==> src/rtl/mem_access_unit.sv <==
// Load/store initiator over a word-only data memory: sub-word load extraction, SB/SH read-modify-write, error checks.
// Loads/SW/errors respond 1 cycle after accept; SB/SH hold req_ready low for the extra write cycle.
module mem_access_unit #(
    parameter int DEPTH_WORDS = 3072
) (
    input  logic        clk,
    input  logic        reset,
    input  logic        req_valid,
    input  logic [2:0]  req_op,
    input  logic [31:0] req_addr,
    input  logic [31:0] req_wdata,
    input  logic [31:0] req_pc,
    output logic        req_ready,
    output logic        rsp_valid,
    output logic [31:0] rsp_data,
    output logic        rsp_err,
    output logic [31:0] dm_addr,
    output logic [31:0] dm_wdata,
    output logic        dm_we,
    output logic [31:0] dm_pc,
    input  logic [31:0] dm_rdata
);

    localparam logic [2:0] OP_LW  = 3'b000;
    localparam logic [2:0] OP_LH  = 3'b001;
    localparam logic [2:0] OP_LHU = 3'b010;
    localparam logic [2:0] OP_LB  = 3'b011;
    localparam logic [2:0] OP_LBU = 3'b100;
    localparam logic [2:0] OP_SW  = 3'b101;
    localparam logic [2:0] OP_SH  = 3'b110;
    localparam logic [2:0] OP_SB  = 3'b111;

    localparam logic [31:0] ADDR_LIMIT = 32'(4 * DEPTH_WORDS);

    typedef enum logic [0:0] {
        ST_IDLE   = 1'b0,
        ST_RMW_WR = 1'b1
    } state_t;

    state_t      r_state;
    state_t      w_state_nxt;

    logic        r_rsp_valid;
    logic [31:0] r_rsp_data;
    logic        r_rsp_err;
    logic [31:0] r_rmw_addr;
    logic [31:0] r_rmw_word;
    logic [31:0] r_rmw_pc;

    logic        w_accept;
    logic        w_misalign;
    logic        w_oor;
    logic        w_err;
    logic        w_is_load;
    logic        w_is_sub_store;
    logic [31:0] w_aligned;
    logic [15:0] w_half;
    logic [7:0]  w_byte;
    logic [31:0] w_load_data;
    logic [31:0] w_merged;

    // Decode and error checks for the request presented this cycle
    always_comb begin
        w_accept       = req_valid && (r_state == ST_IDLE) && !reset;
        w_is_load      = (req_op <= OP_LBU);
        w_is_sub_store = (req_op == OP_SH) || (req_op == OP_SB);
        w_aligned      = {req_addr[31:2], 2'b00};
        w_misalign     = 1'b0;
        if ((req_op == OP_LW) || (req_op == OP_SW))
            w_misalign = (req_addr[1:0] != 2'b00);
        else if ((req_op == OP_LH) || (req_op == OP_LHU) || (req_op == OP_SH))
            w_misalign = req_addr[0];
        w_oor = (req_addr >= ADDR_LIMIT);
        w_err = w_misalign || w_oor;
    end

    always_comb begin
        w_half = req_addr[1] ? dm_rdata[31:16] : dm_rdata[15:0];
        case (req_addr[1:0])
            2'd0:    w_byte = dm_rdata[7:0];
            2'd1:    w_byte = dm_rdata[15:8];
            2'd2:    w_byte = dm_rdata[23:16];
            default: w_byte = dm_rdata[31:24];
        endcase
        case (req_op)
            OP_LW:   w_load_data = dm_rdata;
            OP_LH:   w_load_data = {{16{w_half[15]}}, w_half};
            OP_LHU:  w_load_data = {16'h0, w_half};
            OP_LB:   w_load_data = {{24{w_byte[7]}}, w_byte};
            OP_LBU:  w_load_data = {24'h0, w_byte};
            default: w_load_data = 32'h0;
        endcase
    end

    // Merge store data into the current memory word for SB/SH
    always_comb begin
        w_merged = dm_rdata;
        if (req_op == OP_SH) begin
            if (req_addr[1])
                w_merged[31:16] = req_wdata[15:0];
            else
                w_merged[15:0]  = req_wdata[15:0];
        end else begin
            case (req_addr[1:0])
                2'd0:    w_merged[7:0]   = req_wdata[7:0];
                2'd1:    w_merged[15:8]  = req_wdata[7:0];
                2'd2:    w_merged[23:16] = req_wdata[7:0];
                default: w_merged[31:24] = req_wdata[7:0];
            endcase
        end
    end

    always_comb begin
        w_state_nxt = r_state;
        dm_addr     = 32'h0;
        dm_wdata    = 32'h0;
        dm_we       = 1'b0;
        dm_pc       = 32'h0;
        case (r_state)
            ST_IDLE: begin
                if (w_accept && !w_err) begin
                    dm_addr = w_aligned;
                    if (req_op == OP_SW) begin
                        dm_wdata = req_wdata;
                        dm_we    = 1'b1;
                        dm_pc    = req_pc;
                    end
                    if (w_is_sub_store)
                        w_state_nxt = ST_RMW_WR;
                end
            end
            ST_RMW_WR: begin
                dm_addr     = r_rmw_addr;
                dm_wdata    = r_rmw_word;
                dm_we       = 1'b1;
                dm_pc       = r_rmw_pc;
                w_state_nxt = ST_IDLE;
            end
            default: w_state_nxt = ST_IDLE;
        endcase
        if (reset)
            dm_we = 1'b0;
    end

    always_ff @(posedge clk) begin
        if (reset) begin
            r_state     <= ST_IDLE;
            r_rsp_valid <= 1'b0;
            r_rsp_data  <= 32'h0;
            r_rsp_err   <= 1'b0;
            r_rmw_addr  <= 32'h0;
            r_rmw_word  <= 32'h0;
            r_rmw_pc    <= 32'h0;
        end else begin
            r_state     <= w_state_nxt;
            r_rsp_valid <= 1'b0;
            r_rsp_data  <= 32'h0;
            r_rsp_err   <= 1'b0;
            if (r_state == ST_RMW_WR) begin
                r_rsp_valid <= 1'b1;
            end else if (w_accept) begin
                if (w_err) begin
                    r_rsp_valid <= 1'b1;
                    r_rsp_err   <= 1'b1;
                end else if (w_is_load) begin
                    r_rsp_valid <= 1'b1;
                    r_rsp_data  <= w_load_data;
                end else if (req_op == OP_SW) begin
                    r_rsp_valid <= 1'b1;
                end else begin
                    r_rmw_addr <= w_aligned;
                    r_rmw_word <= w_merged;
                    r_rmw_pc   <= req_pc;
                end
            end
        end
    end

    assign req_ready = (r_state == ST_IDLE) && !reset;
    assign rsp_valid = r_rsp_valid;
    assign rsp_data  = r_rsp_data;
    assign rsp_err   = r_rsp_err;

endmodule

==> config.mk <==
export PLATFORM = asap7
export DESIGN_NAME = mem_access_unit
export DESIGN_NICKNAME = d
export VERILOG_FILES = /design/src/rtl/mem_access_unit.sv
export SDC_FILE = /design/constraint.sdc
export NUM_CORES = 1
export LEC_CHECK = 0
export BUFFER_PORTS_ARGS = -buffer_cell BUFx4_ASAP7_75t_R
export CAP_MARGIN = 20
export CELL_PAD_IN_SITES_DETAIL_PLACEMENT = 0
export CELL_PAD_IN_SITES_GLOBAL_PLACEMENT = 1
export CORE_ASPECT_RATIO = 0.8
export CORE_MARGIN = 1
export CORE_UTILIZATION = 27
export CORNER = WC
export DETAILED_ROUTE_END_ITERATION = 8
export PLACE_DENSITY = 0.62
export SLEW_MARGIN = 20
export SYNTH_ARGS = -nofsm -noshare
export SYNTH_HDL_FRONTEND = slang
export SYNTH_SLANG_ARGS = --single-unit
==> constraint.sdc <==
# times in ps, capacitances in fF
create_clock -name clk -period 590 [get_ports clk]
set_input_delay 88.5 -clock clk [delete_from_list [all_inputs] [get_ports clk]]
set_output_delay 88.5 -clock clk [all_outputs]
set_load 2 [all_outputs]
After elaboration in Yosys (flattened, before gate mapping)
Cells that the tools add are included.
{"block": "word_totals", "regBits": 129, "in_bits": 134, "elab_cells": 73}
{"block": "classes", "magnitude_cmp": 2, "n_eq_ne": 9, "mux": 32, "bitwise": 5, "reduce_logical": 18}
{"operator": "$mux W32", "count": 6}
{"operator": "$pmux W32 S2", "count": 3}
{"operator": "$pmux W32 S5", "count": 1}
{"operator": "$mux W16", "count": 3}
{"operator": "$ge A32 B14 Y1 const B", "count": 1}
{"operator": "$mux W8", "count": 4}
{"operator": "$pmux W8 S3", "count": 1}
{"operator": "$eq A3 B3 Y1 const B", "count": 4}
{"operator": "$mux W1", "count": 12}
{"operator": "$eq A3 B2 Y1 const B", "count": 2}
{"operator": "$reduce_or A3 Y1", "count": 2}
{"operator": "$logic_or A1 B1 Y1", "count": 5}
{"operator": "$not A1 Y1", "count": 5}
{"operator": "$reduce_and A5 Y1", "count": 1}
{"operator": "$reduce_or A5 Y1", "count": 1}
{"operator": "$logic_and A1 B1 Y1", "count": 4}
{"operator": "$pmux W1 S2", "count": 2}
{"operator": "$eq A3 B1 Y1 const B", "count": 1}
{"operator": "$le A3 B3 Y1 const B", "count": 1}
{"operator": "$logic_not A3 Y1", "count": 1}
{"operator": "$eq A2 B1 Y1 const B", "count": 1}
{"operator": "$eq A2 B2 Y1 const B", "count": 1}
{"operator": "$logic_not A1 Y1", "count": 2}
{"operator": "$logic_not A2 Y1", "count": 1}
{"operator": "$reduce_bool A2 Y1", "count": 1}

Longest topological paths before layout
Gate-level depths: netlist (run 1).
{"block": "depth", "depth_word": 11, "depth_mapped": 9, "ltp_nobuf": 6}

Worst setup path after synthesis (run 1)
Ideal clock, no wire load.
{"block": "synth_timing", "path_type": "input port to output port", "start": "input req_addr[0]", "end": "output dm_pc[15]", "t_arrival_ps": 464.2, "required_ps": 501.5, "path_slack_ps": 37.3, "stages": 9, "path_buffers": 4, "cell_sequence": "BUFx2 > INVx1 > OA21x2 > AO221x1 > AND2x2 > BUFx2 > BUFx2 > AO32x1 > BUFx2"}
{"block": "synth_via", "elab_chain_len": 7}
{"element": "from (decl)", "line": "10", "source": "input logic [31:0] req_addr,"}
{"element": "branches (longest 2 deep; another with $ge A32 B14 Y1)"}
{"element": "$logic_or A1 B1 Y1 (*)", "line": "74", "source": "w_err = w_misalign || w_oor;"}
{"element": "$logic_not A1 Y1 (*)", "line": "121", "source": "if (w_accept && !w_err) begin"}
{"element": "$logic_and A1 B1 Y1 (*)", "line": "121"}
{"element": "$mux W32 (*)", "line": "121"}
{"element": "$pmux W32 S2 (*)", "line": "119", "source": "case (r_state)"}
{"element": "to (decl)", "line": "20", "source": "output logic [31:0] dm_pc,"}
Every way passes the cells marked *.

Worst setup path in the final report (run 1)
{"block": "layout_timing", "start": "input req_addr[23]", "end": "output dm_pc[31]"}
{"block": "layout_via", "elab_chain_len": 6}
{"element": "$ge A32 B14 Y1", "line": "73", "source": "w_oor = (req_addr >= ADDR_LIMIT);"}
{"element": "$logic_or A1 B1 Y1", "line": "74"}
{"element": "$logic_not A1 Y1", "line": "121"}
{"element": "$logic_and A1 B1 Y1", "line": "121"}
{"element": "$mux W32", "line": "121"}
{"element": "$pmux W32 S2", "line": "119"}
Every way passes these cells.

==> summary.txt, run 1 <==
Cells and area
  • Area Growth Syn to Fin: 18.2%
  • Most frequent cells in the layout: BUFx4, INVx1, DFFHQNx1, AO32x1, OA211x2
  • Share of cells above drive strength 1: 43.3%
  • Final Core Density: 32.1%
  • Commonest non-fill, non-tap cell in the layout: BUFx4
  • Finished Layout Cells: 1302
  • Antenna Diode Count: 0
  • Fillers: 2194
  • Nets: 1281

Setup path
  • CP required: 501 ps
  • R2r worst-path depth: 6
  • Crit path largest cell delay: 74 ps
  • CP arrival: 489 ps
  • Slowest-stage cell, CP: OR5x1
  • CP Launch Type: primary input
  • Crit path depth: 8
  • CP Cell Sequence: BUFx4 -> OR4x1 -> OR5x1 -> NOR3x1 -> BUFx3 -> AND3x2 -> AO22x1 -> BUFx4
  • Critical Path Fanout Max: 11
  • Cell class contributing the biggest share of worst-path delay: simple AND/OR/NAND/NOR gates
  • CP Buf/Inv Count: 3
  • Setup Crit Path Kind: in -> out
  • Crit end category: output pin
  • CP most frequent cell: BUFx4

Clock tree
  • Clock latency on the worst-skew pair: 114 ps
  • Clk sinks: 129
  • CTS tree: done
  • TritonCTS buffer count: 17
  • Root buf cell: BUFx8
  • H-Tree Level Count: 4
  • Clock transition at path regs: 18 ps
  • Clock buffer depth: 2

Floorplan
  • Die height: 21.3 um
  • Chip Width: 26.1 um
  • CORE AREA: 461 um2
  • Initial Utilization: 27.2%
  • Die area: 554 um2
  • Row cnt: 71
  • # IOs: 266

Logic synthesis
  • Syn Area/Cell: 0.119 um2
  • Post-synthesis async set-or-reset flop share: 0%
  • Simple-gate area share of the yosys netlist: 18.6%
  • Cell Area, Synth: 125 um2
  • Post-Synthesis Cells: 1055
  • Adder-cell share of the synthesized area: 0%
  • Seq/Total Area, Yosys: 30.1%
  • Top cell type's share of synthesized area: 30.1%
  • Synth cell types: 33
  • Synth area leader: DFFHQNx1
  • Register bit total from synthesis: 129
  • Ys flop type: DFFHQNx1
  • Largest family of logic cells by synthesized area: compound AO/OA/AOI/OAI gates
  • YS warnings: 1
  • Xor/xnor cell area share of the yosys netlist: 0%
  • Top cells by area, synth: DFFHQNx1, BUFx2, AO32x1
  • Post-synthesis compound-gate area fraction: 28.7%

Timing
  • Final Critical Period: 578 ps
  • Fmax: 1730 MHz
  • Relative slew slack: 30.2%
  • Clock skew: 7.70 ps
  • Fin. Hold Viols: 0
  • Count of pins over their slew limit: 0
  • Setup-failing EPs final: 0
  • Fin worst setup slack: 12.1 ps
  • Slew @ Worst Pin: 223 ps
  • Unrepaired setup endpoints after global routing: no
  • Final cycle utilization of the critical path: 97.9%
  • Final hold slack: 41.7 ps

Power
  • Clock share of power: 54.1%
  • Pint: 0.465 mW
  • Logic pwr share: 12.0%
  • Switching Share: 23.1%
  • P_sw: 0.140 mW
  • P per Cell Area: 4100 mW/mm2
  • Sequential Power Share: 33.9%
  • Peak VDD IR: 1.77 mV
  • Leak pwr: 2240 nW

GRT
  • Largest net degree at the start of global routing: 63
  • M3 GRT Util: 13.4%
  • Vias in the first global route: 9285
  • M2 Track Usage GR: 18.7%
  • Grt M4 use: 3.69%
  • First-pass GRT wire length: 5.37 mm
  • Gr busiest metal: M2
  • Gr ovfl total: 0
  • Gr usage total: 7.92%

Routing
  • DRT Pass-1 Iters: 4
  • # DRC: 0
  • WL per Instance: 2.87 um
  • Vias per cell: 7.91
  • Via Count: 10300
  • DRT iter0 DRCs: 278
  • Antenna-violating nets left: 0
  • Final wirelength: 3.73 mm

Status
  • Status: completed

Placed design
  • RePlAce Congestion: 0.561
  • Placed Instances: 1268
  • Port Buffer Count: 263
  • Pre-CTS setup slack: -0.982 ps
  • Hpwl dp: 2.68 mm

Min path
  • Hold depth: 2
  • HP Class: in -> reg

Flow run
  • MaxCap Viol Count: 0
## what timing repair did
item | CTS | global route
pin swaps | 1 | 2
endpoints found under the setup margin | 64 | 65
resized for setup | 9 | 2
setup buffers | 1 | 0
gates cloned | 1 | 0
hold buffers | 0 | 0
## state kept, by name, indices dropped and copies added (netlist names)
| register | cells |
|---|---|
| rsp_valid | 1 |
| rsp_data | 32 |
| r_rmw_pc | 32 |
| r_state | 1 |
| rsp_err | 1 |
| r_rmw_addr | 30 |
| r_rmw_word | 32 |
## cell families after synthesis
group	after synthesis
buffers and inverters	387
AND/OR/NAND/NOR	240
flip-flops	129
other	1
AO/OA/AOI/OAI	298
## metrics by stage
step           TNS, ps  area (um2)  power, mW
3_3_place_gp         0         139      0.284
4_1_cts              0         148      0.611
3_5_place_dp    -0.982         139      0.284
5_1_grt              0         148      0.623
6_report             0         148      0.607
2_1_floorplan        0         125      0.255
## worst paths after layout
check | startpoint | endpoint | slack [ps]
max | req_addr[23] | dm_pc[31] | 12
min | req_valid | rsp_valid | 42
max reg2reg | r_state | rsp_data[10] | 166
min reg2reg | r_rmw_addr[20] | r_rmw_addr[20] | 84
## area by class of cell
type                    instances  area, um2  share of cell area (%)
multi-input cells             538       59.3                    40.1
flip-flops and latches        129       37.6                    25.4
repair buffers                307       31.5                    21.3
clock buffers                  26       7.73                    5.22
inverters                     152       6.74                    4.55
well taps                     142       4.14                    2.80
clock inverters                 6      0.758                   0.513
tie cells                       2     0.0875                  0.0591
## per-layer routing
layer,wire length (um),vias up
M7,0,-
M6,0,0
M5,227,0
M4,404,188
M3,1570,737
M2,1530,5501
M1,-,3868
## synth_stat cells, types with 17 or more instances
| cell | instances |
|---|---|
| AND2x2 | 32 |
| AO32x1 | 75 |
| OR5x1 | 53 |
| INVx1 | 150 |
| AO221x1 | 24 |
| AOI211x1 | 17 |
| AO21x1 | 50 |
| NOR2x1 | 55 |
| OA21x2 | 38 |
| OA211x2 | 64 |
| DFFHQNx1 | 129 |
| BUFx6f | 45 |
| AND3x1 | 35 |
| AND4x1 | 36 |
| BUFx2 | 173 |
## power by group through the flow
stage / Combinational, mW / Sequential (mW) / Clock [mW]
floorplan: 0.0439 / 0.212 / 0
global placement: 0.0722 / 0.212 / 0
detailed placement: 0.0722 / 0.212 / 0
CTS: 0.0726 / 0.205 / 0.333
global route: 0.0759 / 0.205 / 0.342
finish: 0.0728 / 0.205 / 0.329
(Power assumes the default switching activity.)
==> run 2, diff against run 1 <==
Settings changed: CELL_PAD_IN_SITES_DETAIL_PLACEMENT 0 to unset, CELL_PAD_IN_SITES_GLOBAL_PLACEMENT 1 to unset, CORE_UTILIZATION 27 to 55, PLACE_DENSITY 0.62 to 0.86.
==> run 2 against run 1 <==
  * Maximum frequency is 0.83% higher
  * Wire length is 18% lower
  * Sequential power hardly changed
  * Largest power group unchanged
  * Core utilization is 32 points higher
  * Critical path depth stayed put
  * Combinational power is 2% lower
  * Worst setup slack better by 4.8 ps
  * Sequential cell count stayed put
  * Register-to-register slack worse by 16 ps
  * Via count is 0.34% lower
==> summary.txt, run 2 (same netlist as run 1, synthesis figures left out) <==
Status
  • Status: completed (unchanged)

Floorplan
  • Row cnt: 49 (was 71)
  • Initial Utilization: 56.3% (was 27.2%)
  • Die area: 292 um2 (was 554 um2)
  • Die height: 15.5 um (was 21.3 um)
  • CORE AREA: 222 um2 (was 461 um2)
  • Chip Width: 18.9 um (was 26.1 um)
  • # IOs: 266 (unchanged)

Power
  • Peak VDD IR: 1.46 mV (was 1.77 mV)
  • Leak pwr: 2130 nW (was 2240 nW)
  • Tot Pwr: 0.501 mW (was 0.607 mW)
  • P per Cell Area: 3500 mW/mm2 (was 4100 mW/mm2)

Setup path
  • Crit end category: output pin (unchanged)
  • CP Buf/Inv Count: 3 (unchanged)
  • CP most frequent cell: BUFx4 (unchanged)
  • CP Launch Type: primary input (unchanged)
  • Worst reg-to-reg setup slack: 149 ps (was 166 ps)
  • CP arrival: 485 ps (was 489 ps)
  • Reg-to-reg critical path startpoint: r_state (unchanged)
  • CP Cell Sequence: BUFx4 -> OR4x1 -> OR5x1 -> NOR3x1 -> AND2x2 -> BUFx6f -> AO32x1 -> BUFx4 (was BUFx4 -> OR4x1 -> OR5x1 -> NOR3x1 -> BUFx3 -> AND3x2 -> AO22x1 -> BUFx4)
  • R2r worst-path depth: 5 (was 6)
  • Critical Path Fanout Max: 45 (was 11)
  • Start point of the critical path: req_addr[23] (unchanged)
  • Cell class contributing the biggest share of worst-path delay: simple AND/OR/NAND/NOR gates (unchanged)
  • Setup Crit Path Kind: in -> out (unchanged)
  • Crit path largest cell delay: 86 ps (was 74 ps)
  • Slowest-stage cell, CP: OR5x1 (unchanged)
  • Crit path depth: 8 (unchanged)
  • CP required: 501 ps (about the same)

Cells and area
  • Share of cells above drive strength 1: 43.0% (was 43.3%)
  • Nets: 1278 (was 1281)
  • Most frequent cells in the layout: BUFx4, INVx1, DFFHQNx1, AO32x1, OA211x2 (unchanged)
  • Area Growth Syn to Fin: 14.5% (was 18.2%)
  • Final Core Density: 64.4% (was 32.1%)
  • Commonest non-fill, non-tap cell in the layout: BUFx4 (unchanged)
  • Finished Layout Cells: 1255 (was 1302)
  • Final Instance Area: 143 um2 (was 148 um2)
  • Antenna Diode Count: 0 (unchanged)
  • Fillers: 1133 (was 2194)

Routing
  • WL M2: 1.05 mm (was 1.53 mm)
  • Top layer in use: M6 (was M5)
  • DRT Pass-1 Iters: 4 (unchanged)
  • DR WL M3: 1.40 mm (was 1.57 mm)
  • Antenna-violating nets left: 0 (unchanged)
  • DRT iter0 DRCs: 342 (was 278)
  • Final wirelength: 3.08 mm (was 3.73 mm)
  • # DRC: 0 (unchanged)
  • Via Count: 10300 (about the same)
  • WL per Instance: 2.45 um (was 2.87 um)
  • WL M4: 453 um (was 404 um)
  • Vias per cell: 8.17 (was 7.91)

Clock tree
  • Clock latency on the worst-skew pair: 122 ps (was 114 ps)
  • TritonCTS buffer count: 17 (unchanged)
  • Root buf cell: BUFx4 (was BUFx8)
  • Hold buffer count at CTS: 0 (unchanged)
  • H-Tree Level Count: 4 (unchanged)
  • Clock transition at path regs: 22 ps (was 18 ps)
  • Clock buffer depth: 2 (unchanged)
  • CTS tree: done (unchanged)
  • Clk sinks: 129 (unchanged)

Min path
  • HP Class: in -> reg (unchanged)
  • Worst Hold Launch: req_valid (unchanged)
  • Hold depth: 2 (unchanged)

Placed design
  • Hpwl dp: 2.26 mm (was 2.68 mm)
  • Pre-CTS setup slack: 27.0 ps (was -0.982 ps)
  • Post-Place Cell Area: 137 um2 (was 139 um2)
  • Placed Instances: 1221 (was 1268)
  • RePlAce Congestion: 0.575 (was 0.561)
  • Port Buffer Count: 263 (unchanged)

Timing
  • Fin. Hold Viols: 0 (unchanged)
  • Fmax: 1740 MHz (was 1730 MHz)
  • Final cycle utilization of the critical path: 97.1% (was 97.9%)
  • Clock skew: 6.61 ps (was 7.70 ps)
  • Setup-failing EPs final: 0 (unchanged)
  • Slew @ Worst Pin: 207 ps (was 223 ps)
  • Final hold slack: 31.9 ps (was 41.7 ps)
  • Final Critical Period: 573 ps (was 578 ps)
  • Relative slew slack: 35.2% (was 30.2%)
  • Unrepaired setup endpoints after global routing: no (unchanged)
  • Count of pins over their slew limit: 0 (unchanged)
  • Fin worst setup slack: 16.9 ps (was 12.1 ps)
  • Setup TNS: 0 ps (unchanged)

GRT
  • Gr usage total: 12.4% (was 7.92%)
  • Largest net degree at the start of global routing: 80 (was 63)
  • First-pass GRT wire length: 4.75 mm (was 5.37 mm)
  • Gr ovfl total: 0 (unchanged)
  • Vias in the first global route: 9192 (was 9285)

Flow run
  • MaxCap Viol Count: 0 (unchanged)
==> run 2: final timing paths <==
check | endpoint
setup / recovery | dm_wdata[8]
hold reg to reg | r_rmw_addr[22]
hold / removal | rsp_valid
setup reg to reg | r_rmw_addr[25]
==> run 2: report_power, final <==
group	internal, mW	switching (mW)	total, mW
Clock	0.133	0.0925	0.225
Sequential	0.204	0.0000407	0.205
Combinational	0.0344	0.0354	0.0715
Total	0.371	0.128	0.501
==> run 2: cell type report <==
| cell class | count | area, um2 | area share (%) |
|---|---|---|---|
| Multi-Input combinational cell | 538 | 59.2 | 41.3 |
| Clock buffer | 21 | 4.43 | 3.10 |
| Tap cell | 98 | 2.86 | 2.00 |
| Tie cell | 2 | 0.0875 | 0.0611 |
| Inverter | 152 | 6.74 | 4.70 |
| Timing Repair Buffer | 304 | 30.7 | 21.5 |
| Sequential cell | 129 | 37.6 | 26.3 |
| Clock inverter | 11 | 1.50 | 1.05 |
==> run 2: worst reg2reg max path, delay by kind of cell, from the launching register on <==
kind / cells / stage delay (ps)
DFF: 1 / 86
buffers and inverters: 1 / 65
and+or+nand+nor: 3 / 170
AOI/OAI and AO/OA: 1 / 104
==> run 2: layer usage <==
layer,GRT usage (%),up-vias
M2,28.3,5255
M5,4.57,2
M3,22.7,951
M1,-,3862
M7,0,-
M4,5.69,189
M6,0,0
==> run 2: what timing repair did <==
action,4_1_cts,5_1_grt
endpoints found under the setup margin,2,49
gates cloned,0,1
resized for setup,3,5
pin swaps,0,0
setup buffers,0,1
